**src/rtl/instr_sequencer.sv**
```systemverilog
// Purpose: fetch/decode/execute controller running LOAD/MOV/ADD/HALT out of a 32-word ROM
//          against an internal 8x16 register file.
// Latency: 3 cycles per instruction (FETCH, DECODE, EXEC); a HALT word stops after FETCH+DECODE.
// Backpressure: none; the ROM is combinational and start is only sampled in IDLE/HALT.
// Ports:
//   clk, rst_n            clock, async active-low reset
//   start                 level, begins execution at PC=0 from IDLE or HALT
//   rom_addr / rom_code   PC out, 23-bit instruction word in
//   busy, halted          FETCH/DECODE/EXEC, HALT indicators
//   reg_we/waddr/wdata    one-cycle write-back strobe with held address/data
//   carry                 carry-out of the most recent ADD
//   dbg_sel / dbg_data    combinational register file read port
module instr_sequencer #(
  parameter int ADDR_W = 5,
  parameter int DATA_W = 16,
  parameter int NREGS  = 8
) (
  input  logic              clk,
  input  logic              rst_n,
  input  logic              start,
  output logic [ADDR_W-1:0] rom_addr,
  input  logic [22:0]       rom_code,
  output logic              busy,
  output logic              halted,
  output logic              reg_we,
  output logic [2:0]        reg_waddr,
  output logic [DATA_W-1:0] reg_wdata,
  output logic              carry,
  input  logic [2:0]        dbg_sel,
  output logic [DATA_W-1:0] dbg_data
);

  localparam logic [2:0] S_IDLE   = 3'd0;
  localparam logic [2:0] S_FETCH  = 3'd1;
  localparam logic [2:0] S_DECODE = 3'd2;
  localparam logic [2:0] S_EXEC   = 3'd3;
  localparam logic [2:0] S_HALT   = 3'd4;

  localparam logic [3:0] OP_HALT = 4'b0000;
  localparam logic [3:0] OP_LOAD = 4'b0001;
  localparam logic [3:0] OP_MOV  = 4'b0010;
  localparam logic [3:0] OP_ADD  = 4'b0011;

  logic [2:0]        state_q, state_d;
  logic [ADDR_W-1:0] pc_q, pc_d;
  logic [22:0]       ir_q, ir_d;
  logic [DATA_W-1:0] rf_q [NREGS];
  logic              we_q, we_d;
  logic [2:0]        waddr_q, waddr_d;
  logic [DATA_W-1:0] wdata_q, wdata_d;
  logic              carry_q, carry_d;
  logic              add_q, add_d;       // instruction in EXEC is an ADD
  logic              add_c_q, add_c_d;   // its carry-out, committed at end of EXEC

  logic [3:0]        ir_op;
  logic [2:0]        ir_dst;
  logic [2:0]        ir_src;
  logic [15:0]       ir_imm;
  logic [DATA_W:0]   sum;

  assign ir_op  = ir_q[22:19];
  assign ir_dst = ir_q[18:16];
  assign ir_src = ir_q[15:13];
  assign ir_imm = ir_q[15:0];

  // Operands are read in DECODE, before any write of this instruction, so
  // MOV Rn,Rn and ADD Rn,Rn see the old value.
  assign sum = {1'b0, rf_q[ir_dst]} + {1'b0, rf_q[ir_src]};

  always_comb begin
    state_d = state_q;
    pc_d    = pc_q;
    ir_d    = ir_q;
    we_d    = we_q;
    waddr_d = waddr_q;
    wdata_d = wdata_q;
    carry_d = carry_q;
    add_d   = add_q;
    add_c_d = add_c_q;
    case (state_q)
      S_IDLE, S_HALT: begin
        if (start) begin
          state_d = S_FETCH;
          pc_d    = '0;
        end
      end
      S_FETCH: begin
        ir_d    = rom_code;
        state_d = S_DECODE;
      end
      S_DECODE: begin
        add_d = 1'b0;
        if (ir_op == OP_HALT) begin
          // PC is left pointing at the HALT word.
          state_d = S_HALT;
        end else begin
          state_d = S_EXEC;
          // Address/data only move for real writes so they hold across NOPs.
          case (ir_op)
            OP_LOAD: begin
              we_d    = 1'b1;
              waddr_d = ir_dst;
              wdata_d = ir_imm;
            end
            OP_MOV: begin
              we_d    = 1'b1;
              waddr_d = ir_dst;
              wdata_d = rf_q[ir_src];
            end
            OP_ADD: begin
              we_d    = 1'b1;
              waddr_d = ir_dst;
              wdata_d = sum[DATA_W-1:0];
              add_d   = 1'b1;
              add_c_d = sum[DATA_W];
            end
            default: we_d = 1'b0;
          endcase
        end
      end
      S_EXEC: begin
        we_d    = 1'b0;
        add_d   = 1'b0;
        if (add_q) carry_d = add_c_q;
        pc_d    = pc_q + 1'b1;   // wraps 31 -> 0
        state_d = S_FETCH;
      end
      default: state_d = S_IDLE;
    endcase
  end

  always_ff @(posedge clk or negedge rst_n) begin
    if (!rst_n) begin
      state_q <= S_IDLE;
      pc_q    <= '0;
      ir_q    <= '0;
      we_q    <= 1'b0;
      waddr_q <= '0;
      wdata_q <= '0;
      carry_q <= 1'b0;
      add_q   <= 1'b0;
      add_c_q <= 1'b0;
      for (int i = 0; i < NREGS; i++) rf_q[i] <= '0;
    end else begin
      state_q <= state_d;
      pc_q    <= pc_d;
      ir_q    <= ir_d;
      we_q    <= we_d;
      waddr_q <= waddr_d;
      wdata_q <= wdata_d;
      carry_q <= carry_d;
      add_q   <= add_d;
      add_c_q <= add_c_d;
      // Commit at the end of EXEC so the next DECODE sees the result.
      if (state_q == S_EXEC && we_q) rf_q[waddr_q] <= wdata_q;
    end
  end

  assign rom_addr  = pc_q;
  assign busy      = (state_q == S_FETCH) || (state_q == S_DECODE) || (state_q == S_EXEC);
  assign halted    = (state_q == S_HALT);
  assign reg_we    = we_q;
  assign reg_waddr = waddr_q;
  assign reg_wdata = wdata_q;
  assign carry     = carry_q;
  assign dbg_data  = rf_q[dbg_sel];

endmodule

```
**config.mk**
```make
export PLATFORM = asap7
export DESIGN_NAME = instr_sequencer
export DESIGN_NICKNAME = d
export VERILOG_FILES = /design/src/rtl/instr_sequencer.sv
export SDC_FILE = /design/constraint.sdc
export NUM_CORES = 1
export LEC_CHECK = 0
export BUFFER_PORTS_ARGS = -buffer_cell BUFx2_ASAP7_75t_R
export CORE_MARGIN = 1
export CORE_UTILIZATION = 50
export CORNER = WC
export CTS_CLUSTER_DIAMETER = 15
export DETAILED_ROUTE_END_ITERATION = 6
export MAX_ROUTING_LAYER = M5
export PLACE_DENSITY = 0.69
export RECOVER_POWER = 100
export SKIP_CTS_REPAIR_TIMING = 1
export SLEW_MARGIN = 10
export SYNTH_ARGS = -nofsm -noshare
export SYNTH_HDL_FRONTEND = slang
export SYNTH_SLANG_ARGS = --single-unit
```
**constraint.sdc**
```tcl
# times in ps, capacitances in fF
create_clock -name clk -period 942 [get_ports clk]
set_input_delay 94.2 -clock clk [delete_from_list [all_inputs] [get_ports clk]]
set_output_delay 94.2 -clock clk [all_outputs]
set_load 0.5 [all_outputs]
```
Word-level counts from Yosys, hierarchy flattened
Cells that the tools add are included.
Widths: inputs -> output; s select.
- logic and storage cells: 79
- register bits after elaboration: 182
- output and inout port bits: 44
- input bits: 29
- eq/ne operators: 9
- multiplexer cells: 24
- $lt $le $gt $ge: 5
- add/sub/neg operators: 2
- reductions and logical operators: 17
- bitwise logic cells: 5
- operators by type and width (operator ; count):
    $bmux 16 s3 ; 3
    $bwmux 128 ; 1
    $mux 16 ; 7
    $demux 16 s3 ; 1
    $pmux 16 s3 ; 1
    $add 16x16->17 ; 1
    $ge 4x4->1 const B ; 4
    $not 3->4 ; 4
    $pmux 3 s4 ; 1
    $pmux 5 s2 ; 1
    $reduce_and 3->1 ; 3
    $eq 4x2->1 const B ; 2
    $eq 3x2->1 const B ; 2
    $mux 3 ; 2
    $reduce_and 2->1 ; 3
    $add 5x1->5 const B ; 1
    $mux 5 ; 1
    $eq 4x1->1 const B ; 1
    $logic_not 4->1 ; 1
    $lt 4x1->1 const B ; 1
    $mux 1 ; 4
    $ne 2x2->1 const B ; 2
    $pmux 1 s2 ; 2
    $reduce_bool 2->1 ; 2
    other kinds (9) ; 11

Logic depth before layout (Yosys ltp)
Gate-level depths: netlist of run 1.
- depth after elaboration: 6
- gate-level depth with buffers: 14
- mapped depth without buffers: 12

Least setup slack after synthesis of run 1
No wires, ideal clock.
- kind: register -> register
- start point: register ir_q[14]
- end point: register wdata_q[10] (netlist: reg_wdata[10])
- library setup time: 34.5 ps
- required time: 907.5 ps
- period minus slack after synthesis: 712.0 ps
- buffers on the path: 2
- cell stages (with the launch flop): 15
- data arrival time: 677.6 ps
- slack: 230.0 ps
- path through: DFFASRHQNx1 BUFx12f NAND2x1 OA211x2 AO21x1 OR2x2 BUFx2 FAx1 INVx1 AO221x1 AO32x1 AO221x1 XOR2x2 AO21x1 OA21x2
- longest elaborated chain between the ends: 6
- RTL lines (item ; RTL line ; source):
    start, declared ; 46 ; logic [22:0] ir_q, ir_d;
    start signal, assigned ; 147 ; ir_q <= ir_d;
    $not 3->4 (implied by the code) * ; 68, 108 ;
    $bmux 16 s3 * ; 68, 108 ;
    $mux 16 (implied by the code) * (2 in series) ; 68, 108 ;
    $add 16x16->17 ; 68 ; assign sum = {1'b0, rf_q[ir_dst]} + {1'b0, rf_q[ir_src]};
    $pmux 16 s3 * ; 99 ; case (ir_op)
    end signal, assigned ; 150 ; wdata_q <= wdata_d;
    end, declared ; 50 ; logic [DATA_W-1:0] wdata_q, wdata_d;
Every way passes the cells marked *; elsewhere a longest branch is shown, timed or not. The select of a mux whose other input is x is not followed.
A chain may end at the register's enable or synchronous reset.

Worst setup path after layout of run 1
- start point: register ir_q[14]
- end point: register wdata_q[12] (netlist: reg_wdata[12])
Same word-level chain as after synthesis.

==> metrics.txt, run 1 <==
worst min-delay path category=primary input to register; Routed Antenna Nets=0; min cycle time layout=882 ps; layout cell share with drive strength beyond 1=34.4%; failing checks=max-slew violations; clock power share=11.0%; Initial Util=50.7%; Port Buffers=72; first-pass GRT wire length=7.49 mm; Avg Cell Area, Syn=0.127 µm²; DR vias/cell=8.19; kind of critical path=register to register; area share of fa/ha/maj cells after synthesis=0.649%; RSZ-0062 raised after global routing=false; post-detail-place hpwl=3.31 mm; Clock Latency Late Sink=134 ps; vias in the first global route=13000; critical path endpoint category=register; Pre-Repair DR Iteration Count=4; Setup crit start kind=register; XOR/XNOR share of the synthesized area=1.66%; # DRC=0; dominant synthesized flop cell=DFFASRHQNx1; relative max-transition margin=-51.4%; CP max stage cell=DFFASRHQNx1; max-cap violations=0; Final setup viols=0; CTS tree=built; Starting DRT DRC Count=404; status=finished with violations; final hold violations=0; largest net degree at the start of global routing=76; gr ovfl total=0; Async SR Flop Fraction=100%; CTS Buf Count=17; switching part of the total power=43.0%; Layout fillers=2106; VDD IR max=1.98 mV; H-tree depth=4; crit-path max FO=34; post-synthesis compound-gate area fraction=28.8%; Total GRT Usage=16.5%; IO Pins=73; Die H=21.7 µm; Slew Viols, Final=133; Syn Std Cell Area=193 µm²; Core Region=381 µm²; Distinct cells, synth=38; root buffer cell=BUFx4; via count=15600; Leak=2120 nW; Clock Skew=10.0 ps; Routed Wire Length=5.04 mm; Ys Warns=1; min setup slack post-route=60.4 ps; Pint=779 µW; final RePlAce weighted congestion=0.662; Comb power frac=64.1%; DP Worst Slack=118 ps; share of power burned in registers=24.9%; Psw=590 µW; largest family of logic cells by synthesized area=compound AO/OA/AOI/OAI gates; critical-path cell list=BUFx2 -> NAND2x1 -> OA211x2 -> OR3x1 -> AND2x2 -> XOR2x2 -> AND5x1 -> AOI211x1 -> XNOR2x2 -> AO21x1 -> OA21x2; Num Clock Sinks=182; final worst-path cycle share=93.6%; Site Rows=72; Die X-Extent=21.7 µm; Clock Tree Buf Depth=2; clock-pin slew on the worst setup and hold paths=27 ps; pwr dens=6480 nW/µm²; Fin Setup TNS=0 ps; Die Area=469 µm²; CP required=1041 ps; Area growth, synth to finish=9.53%; sequential area share after synthesis=35.7%; simple-gate share of the synthesized area=25.2%; WP buf/inv=1; actual slew at the worst max-slew pin=484 ps; cell count after synthesis=1521; Fmax=1130 MHz; WP data arrival=981 ps; fin nets=1772; Crit path largest cell delay=201 ps; number of synthesized register bits=182; wire per inst=2.65 µm; antenna fix cells=0; delay-heaviest family, CP=flip-flops
[path summary, 6_finish.rpt]
| path | slack [ps] | end | depth (start not counted) | startpoint |
|---|---|---|---|---|
| min reg2reg | 93 | reg_we$_DFFE_PN0P_ | 1 | reg_we$_DFFE_PN0P_ |
| max reg2reg | 60 | reg_wdata[12]$_DFFE_PN0P_ | 11 | ir_q[14]$_DFFE_PN0P_ |
| min | 16 | ir_q[21]$_DFFE_PN0P_ | 3 | rom_code[21] |
| min in group asynchronous | 106 | rf_q[33]$_DFFE_PN0P_ | 3 | rst_n |
| max | 60 | reg_wdata[12]$_DFFE_PN0P_ | 11 | ir_q[14]$_DFFE_PN0P_ |
| max in group asynchronous | 422 | rf_q[44]$_DFFE_PN0P_ | 4 | rst_n |
[worst register-to-register path: stages (launching register included)]
cell         delay (ps)
DFFASRHQNx1         201
BUFx2               154
NAND2x1              48
OA211x2              64
OR3x1                52
AND2x2               42
XOR2x2               73
AND5x1               72
AOI211x1             35
XNOR2x2              51
AO21x1               27
OA21x2               32
[flip-flops by register name, indices dropped and copies added (netlist names)]
register   count
rf_q         128
ir_q          23
reg_wdata     16
rom_addr       5
reg_waddr      3
state_q        3
add_c_q        1
add_q          1
carry          1
reg_we         1
[Yosys cell counts, types with 7 or more instances]
| master | n | area share [%] |
|---|---|---|
| AO221x1 | 18 | 1.4 |
| NAND2x1 | 275 | 12 |
| OR3x1 | 111 | 5.0 |
| BUFx2 | 97 | 3.7 |
| NOR3x1 | 7 | 0.58 |
| OR2x2 | 15 | 0.68 |
| AND4x1 | 14 | 0.74 |
| DFFASRHQNx1 | 182 | 36 |
| XNOR2x2 | 8 | 0.66 |
| AND2x2 | 36 | 1.6 |
| NOR2x1 | 64 | 2.9 |
| AO21x1 | 105 | 4.8 |
| OA21x2 | 179 | 9.5 |
| INVx1 | 142 | 3.2 |
| AND3x1 | 20 | 0.91 |
| AOI211x1 | 11 | 1.0 |
| BUFx3 | 10 | 0.45 |
| MAJx2 | 8 | 0.54 |
| OA211x2 | 169 | 10 |
| XOR2x2 | 12 | 1.0 |
[layer usage]
layer	routed length (µm)	part of all wire, %	vias to the layer above	GRT usage [%]
M7	0	0	-	-
M6	0	0	0	-
M5	72	1.4	0	2.14
M4	679	13	74	3.33
M3	2420	48	1242	24.8
M2	1870	37	8726	31.7
M1	-	-	5512	-
[power by group through the flow]
stage	registers (mW)	clock network (mW)	logic, mW
finish	0.342	0.151	0.879
global route	0.347	0.157	0.914
CTS	0.340	0.151	0.867
detailed placement	0.343	0	0.863
global placement	0.343	0	0.857
floorplan	0.325	0	0.773
[layout by cell type, fill, tap and decap left out, drive strengths merged]
cell       instances
FA                 1
AO221             18
XOR2              12
OAI21              3
AO31               3
NAND2            275
OA21             179
OAI22              2
TIEHI            182
OR4                1
AO22               3
AND3              20
XNOR2              8
AND5               2
AOI22              1
CKINVDC            1
OR2               15
AO211              1
AOI221             1
OR3              111
OA211            169
DFFASRHQN        182
AOI211            11
BUF              157
INV              149
NOR3               7
AO32               3
OA22               5
NAND3              2
AOI21              3
NOR2              64
AND2              36
MAJ                8
AND4              14
AO21             105
AO222              1
[stage by stage]
step | std cells | utilization (%) | cell area [µm²] | power, mW | hold WS [ps]
floorplan | 1702 | - | 201 | 1.10 | 66.0
global placement | 1838 | 53.6 | 204 | 1.20 | 92.1
detailed placement | 1838 | 53.6 | 204 | 1.21 | 93.5
CTS | 1870 | 55.1 | 210 | 1.36 | -19.1
global route | 1899 | 55.6 | 212 | 1.42 | 5.25
finish | 1899 | 55.6 | 212 | 1.37 | 15.8
[layout make-up]
cell class | count | area, µm² | share of cell area [%]
tap | 144 | 4.20 | 1.98
clock buffer | 24 | 4.55 | 2.15
sequential | 182 | 69.0 | 32.6
tie | 182 | 7.96 | 3.76
multi-input combinational | 1084 | 109 | 51.4
clock inverter | 8 | 0.933 | 0.441
inverter | 142 | 6.23 | 2.94
timing repair buffer | 133 | 9.94 | 4.70
[cells by family after synthesis]
| kind of cell | after synthesis |
|---|---|
| AND/OR/NAND/NOR | 547 |
| AO/OA/AOI/OAI | 508 |
| buffers and inverters | 254 |
| flip-flops | 182 |
| XOR/XNOR | 20 |
| adder cells (fa/ha/maj) | 9 |
| other | 1 |
Note: power is estimated with default switching activity, not from simulation.
==> inputs of run 2 (changes only) <==
--- a/config.mk
+++ b/config.mk
@@ -9,6 +9,7 @@
 export CORE_MARGIN = 1
 export CORE_UTILIZATION = 50
 export CORNER = WC
+export CTS_BUF_LIST = BUFx8_ASAP7_75t_R BUFx16f_ASAP7_75t_R
 export CTS_CLUSTER_DIAMETER = 15
 export DETAILED_ROUTE_END_ITERATION = 6
 export MAX_ROUTING_LAYER = M5
==> run 2 against run 1 <==
Compared with the run above:
- the flow still finishes with violations (max-slew violations)
- sequential share of layout area is essentially flat
- critical path type unchanged
- global-route usage grew 0.089 points
- power grew 2.6%
- sequential cell count did not move
- highest routed layer unchanged
- via count is 1.5% lower
==> metrics.txt, run 2 (synthesis gave the netlist of run 1 again) <==
Clock Latency Late Sink=118 ps (-16 ps); hold depth=2 (-1); pwr dens=6660 nW/µm² (+2.7%); final hold violations=0 (unchanged); Area growth, synth to finish=9.42% (about the same); min cycle time layout=881 ps (-0.275 ps); kind of critical path=register to register; WP data arrival=963 ps (-17 ps); Starting DRT DRC Count=407 (+0.74%); first-pass GRT wire length=7.53 mm (+0.49%); final RePlAce weighted congestion=0.662 (unchanged); Clock Skew=10.2 ps (+0.207 ps); switching part of the total power=42.4% (-0.58 points); Psw=597 µW (+1.2%); Hold Path Sink=ir_q[6]$_DFFE_PN0P_; antenna fix cells=0 (unchanged); reg-to-reg endpoint=reg_wdata[11]$_DFFE_PN0P_; Final setup viols=0 (unchanged); DR vias/cell=8.18 (-0.18%); Setup crit start kind=register; Slew Viols, Final=145 (+9.0%); path depth of the worst reg2reg path=11 (unchanged); gr ovfl total=0 (unchanged); Die Area=469 µm² (unchanged); largest net degree at the start of global routing=76 (unchanged); Die H=21.7 µm (unchanged); wire per inst=2.69 µm (+1.2%); Routed Antenna Nets=0 (unchanged); IO Pins=73 (unchanged); Comb power frac=62.4% (-1.7 points); CP max stage cell=DFFASRHQNx1; Seq. cell area=69.0 µm² (unchanged); Site Rows=72 (unchanged); area of the multi-input gates=109 µm² (unchanged); crit-path max FO=34 (unchanged); critical path endpoint category=register; VDD IR max=2.55 mV (+29%); Pre-Repair DR Iteration Count=5 (+1); Die X-Extent=21.7 µm (unchanged); CTS tree=built; Leak=2140 nW (+0.74%); Fin Setup TNS=0 ps (unchanged); layout cell share with drive strength beyond 1=33.4% (-1.0 points); fin nets=1747 (-1.4%); CTS Buf Count=17 (unchanged); status=finished with violations; Util after Layout=55.5% (about the same); Crit path largest cell delay=198 ps (-3 ps); Total GRT Usage=16.6% (+0.089 points); vias in the first global route=13000 (+0.48%); Fmax=1130 MHz (about the same); Pint=808 µW (+3.7%); clock power share=13.3% (+2.3 points); # DRC=0 (unchanged); critical-path cell list=BUFx2 -> NAND2x1 -> OA211x2 -> OR3x1 -> AND2x2 -> XOR2x2 -> AND4x1 -> AND2x2 -> AO221x1 -> OR3x1 -> AND3x1; leading cell type in the layout, fill and taps excluded=NAND2x1; Port Buffers=72 (unchanged); reg-to-reg startpoint=ir_q[14]$_DFFE_PN0P_; post-detail-place hpwl=3.31 mm (unchanged); clock-pin slew on the worst setup and hold paths=20 ps (-6 ps); Initial Util=50.7% (unchanged); Clock Tree Buf Depth=2 (unchanged); Core Region=381 µm² (unchanged); final worst-path cycle share=93.6% (about the same); max-cap violations=0 (unchanged); Layout fillers=2114 (+0.38%); most frequent cells in the layout=NAND2x1, DFFASRHQNx1, TIEHIx1; relative max-transition margin=-72.9% (-22 points); CP required=1024 ps (-17 ps); actual slew at the worst max-slew pin=553 ps (+68.9 ps); Most flops, register=rf_q; root buffer cell=BUFx8; via count=15300 (-1.5%); R2R Setup Slk=61 ps (about the same); hold wc startpoint=rom_code[6]; max reg flops=128 (unchanged); H-tree depth=4 (unchanged); Num Clock Sinks=182 (unchanged); RSZ-0062 raised after global routing=false; worst min-delay path category=primary input to register; failing checks=max-slew violations; Routed Wire Length=5.03 mm (-0.12%); share of power burned in registers=24.3% (-0.6 points)
==> run 2: changes by cell type in the layout (fill, tap and decap cells not counted), sizes merged <==
cell,change
BUF,-28
INV,+3
==> run 2: how the worst max path moves through the flow <==
stage	depth (start not counted)	end	from
3_3_place_gp	11	reg_wdata[9]$_DFFE_PN0P_	ir_q[14]$_DFFE_PN0P_
4_1_cts	11	reg_wdata[10]$_DFFE_PN0P_	ir_q[14]$_DFFE_PN0P_
3_5_place_dp	11	reg_wdata[10]$_DFFE_PN0P_	ir_q[14]$_DFFE_PN0P_
2_1_floorplan	14	reg_wdata[10]$_DFFE_PN0P_	ir_q[14]$_DFFE_PN0P_
6_report	11	reg_wdata[11]$_DFFE_PN0P_	ir_q[14]$_DFFE_PN0P_
5_1_grt	11	reg_wdata[12]$_DFFE_PN0P_	ir_q[14]$_DFFE_PN0P_
==> run 2: power groups by stage <==
stage               Sequential [mW]  Combinational [mW]  Clock [mW]
floorplan                     0.325               0.773           0
global placement              0.343               0.857           0
detailed placement            0.343               0.863           0
CTS                           0.341               0.868       0.188
global route                  0.347               0.913       0.194
finish                        0.342               0.878       0.187
==> run 2: per-layer routing <==
metal | GRT usage [%] | vias up | wire length, µm
M1 | - | 5462 | -
M2 | 31.7 | 8598 | 1850
M3 | 25.0 | 1165 | 2410
M4 | 3.50 | 97 | 685
M5 | 2.22 | 0 | 82
M6 | - | 0 | 0
M7 | - | - | 0
==> run 2: through the flow <==
stage               worst slack (ps)  std cells  power [mW]  cell area, µm²  hold WS [ps]
global route                    41.9       1874        1.45             211         0.531
global placement                 132       1838        1.20             204          92.1
floorplan                        230       1702        1.10             201          66.0
finish                          60.7       1874        1.41             211          7.17
detailed placement               118       1838        1.21             204          93.5
CTS                              110       1870        1.40             211         -2.76
==> run 2: worst max-delay path, delay by kind of cell, from the launching register on <==
| kind | cells | cell delay [ps] |
|---|---|---|
| AO/OA/AOI/OAI | 2 | 108 |
| XOR/XNOR | 1 | 73 |
| buffers and inverters | 1 | 153 |
| flip-flops | 1 | 198 |
| AND/OR/NAND/NOR | 7 | 293 |
==> run 2: layout make-up <==
cell class / instances / area share, %
multi-input cells: 1084 / 51.5
flip-flops and latches: 182 / 32.6
repair buffers: 108 / 3.84
tie cells: 182 / 3.76
inverters: 142 / 2.94
clock buffers: 21 / 2.84
well taps: 144 / 1.99
clock inverters: 11 / 0.517
==> inputs of run 3 (changes only) <==
--- a/config.mk
+++ b/config.mk
@@ -10,10 +10,8 @@
 export CORE_UTILIZATION = 50
 export CORNER = WC
 export CTS_BUF_LIST = BUFx8_ASAP7_75t_R BUFx16f_ASAP7_75t_R
-export CTS_CLUSTER_DIAMETER = 15
 export DETAILED_ROUTE_END_ITERATION = 6
-export MAX_ROUTING_LAYER = M5
-export PLACE_DENSITY = 0.69
+export PLACE_DENSITY_LB_ADDON = 0.05
 export RECOVER_POWER = 100
 export SKIP_CTS_REPAIR_TIMING = 1
 export SLEW_MARGIN = 10
==> run 3 against run 2 <==
Compared with the run above:
- critical endpoint is now reg_wdata[12]$_DFFE_PN0P_
- largest power group unchanged
- hold slack improved by 22 ps
- die area did not move
- the run still ends with max-slew violations unresolved
- highest routed layer unchanged
- routed wire length rose by 5.4%
==> metrics.txt, run 3 (synthesis gave the netlist of run 1 again) <==
min cycle time layout=893 ps (+11.4 ps); Final setup viols=0 (unchanged); status=finished with violations; relative max-transition margin=-75.0% (-2.1 points); VDD IR max=2.38 mV (-6.8%); H-tree depth=4 (unchanged); DR vias/cell=8.26 (+1.0%); Core Region=381 µm² (unchanged); max-cap violations=0 (unchanged); actual slew at the worst max-slew pin=560 ps (+6.62 ps); failing checks=max-slew violations; vias in the first global route=12900 (-0.60%); worst min-delay path category=primary input to register; post-detail-place hpwl=3.48 mm (+5.1%); Leak=2160 nW (+0.73%); Fin Setup TNS=0 ps (unchanged); final RePlAce weighted congestion=0.595 (-10%); final hold violations=0 (unchanged); leading cell type in the layout, fill and taps excluded=NAND2x1; CTS tree=built; Crit path largest cell delay=191 ps (-7 ps); crit-path max FO=47 (+38%); clock-pin slew on the worst setup and hold paths=22 ps (+2 ps); WP data arrival=977 ps (+13 ps); WP buf/inv=2 (+1); Layout fillers=2165 (+2.4%); Site Rows=72 (unchanged); CP max stage cell=DFFASRHQNx1; most frequent cells in the layout=NAND2x1, DFFASRHQNx1, TIEHIx1; Hold Path Sink=ir_q[3]$_DFFE_PN0P_; Routed Antenna Nets=0 (unchanged); layout cell share with drive strength beyond 1=34.3% (+0.91 points); kind of critical path=register to register; Placed Cells=1839 (+0.054%); Area growth, synth to finish=10.1%; RSZ-0062 raised after global routing=false; Num Clock Sinks=182 (unchanged); via count=15700 (+2.2%); hold wc startpoint=rom_code[3]; R2R Setup Slk=49 ps (-11 ps); Fmax=1120 MHz (-1.3%); CTS Buf Count=17 (unchanged); path depth of the worst reg2reg path=12 (+1); Die H=21.7 µm (unchanged); Pre-Repair DR Iteration Count=4 (-1); reg-to-reg endpoint=reg_wdata[12]$_DFFE_PN0P_; Clock Latency Late Sink=120 ps (+2 ps); delay-heaviest family, CP=compound AO/OA/AOI/OAI gates; final worst-path cycle share=94.8% (+1.2 points); gr ovfl total=0 (unchanged); Clock Skew=9.55 ps (-0.663 ps); Clock Tree Buf Depth=2 (unchanged); reg-to-reg startpoint=ir_q[14]$_DFFE_PN0P_; critical path endpoint category=register; Initial Util=50.7% (unchanged); CP startpoint=ir_q[14]$_DFFE_PN0P_; Die Area=469 µm² (unchanged); Die X-Extent=21.7 µm (unchanged); Total GRT Usage=13.5% (-3.1 points); Most flops, register=rf_q; root buffer cell=BUFx8; # DRC=0 (unchanged); first-pass GRT wire length=7.77 mm (+3.2%); pwr dens=6630 nW/µm² (-0.37%); Slew Viols, Final=223 (+54%); fin nets=1769 (+1.3%); Starting DRT DRC Count=323 (-21%); CP required=1026 ps (+2 ps); hold depth=3 (+1); critical-path cell list=BUFx6f -> BUFx2 -> NOR2x1 -> AO21x1 -> AOI211x1 -> OA211x2 -> OA22x2 -> AND5x1 -> AOI211x1 -> XNOR2x2 -> AO21x1 -> OA21x2; Setup crit start kind=register; max reg flops=128 (unchanged); largest net degree at the start of global routing=76 (unchanged); antenna fix cells=0 (unchanged); wire per inst=2.80 µm (+4.2%); Port Buffers=72 (unchanged); IO Pins=73 (unchanged); Routed Wire Length=5.31 mm (+5.4%); Layout Cells excl Fill=1895 (+1.1%)
## run 3: final cells by class
type / count / area [µm²] / share of cell area (%)
Sequential cell: 182 / 69.0 / 32.4
Timing Repair Buffer: 130 / 9.81 / 4.61
Tie cell: 182 / 7.96 / 3.74
Clock inverter: 14 / 1.47 / 0.692
Inverter: 142 / 6.24 / 2.93
Multi-Input combinational cell: 1084 / 109 / 51.2
Tap cell: 144 / 4.20 / 1.97
Clock buffer: 17 / 5.31 / 2.49
## run 3: layer usage
metal  wire [µm]  track usage, %  up-vias  part of all wire (%)
M2          2030            33.8     8977                    38
M1             -               -     5504                     -
M7             0               0        -                     0
M6             0               0        0                     0
M3          2570            26.2     1091                    48
M4           611            3.25       84                    12
M5            91            2.77        0                   1.7
## run 3: tightest hold or removal path: cells and delay by family
family / cells / cell delay (ps)
buffers and inverters: 2 / 49
AOI/OAI and AO/OA: 1 / 30
## run 3: worst max-delay path by stage
stage | to | cells past startpoint
6_report | reg_wdata[12]$_DFFE_PN0P_ | 12
5_1_grt | reg_wdata[12]$_DFFE_PN0P_ | 12
4_1_cts | reg_wdata[15]$_DFFE_PN0P_ | 12
3_5_place_dp | reg_wdata[15]$_DFFE_PN0P_ | 12
3_3_place_gp | reg_wdata[15]$_DFFE_PN0P_ | 12
2_1_floorplan | reg_wdata[10]$_DFFE_PN0P_ | 14
## run 3: per-stage QoR
step | util [%] | worst slack, ps | instance area [µm²] | power [mW] | hold slack, ps
3_3_place_gp | 53.7 | 118 | 205 | 1.21 | 90.6
3_5_place_dp | 53.7 | 105 | 205 | 1.21 | 93.0
5_1_grt | 55.9 | 32.3 | 213 | 1.46 | 21.1
2_1_floorplan | - | 230 | 201 | 1.10 | 66.0
6_report | 55.9 | 49.3 | 213 | 1.41 | 29.0
4_1_cts | 55.5 | 105 | 211 | 1.40 | -11.8
## run 3: where the power goes
group / switching, mW / internal (mW)
clock: 0.0806 / 0.101
sequential: 0.0843 / 0.257
combinational: 0.444 / 0.443
total: 0.609 / 0.801
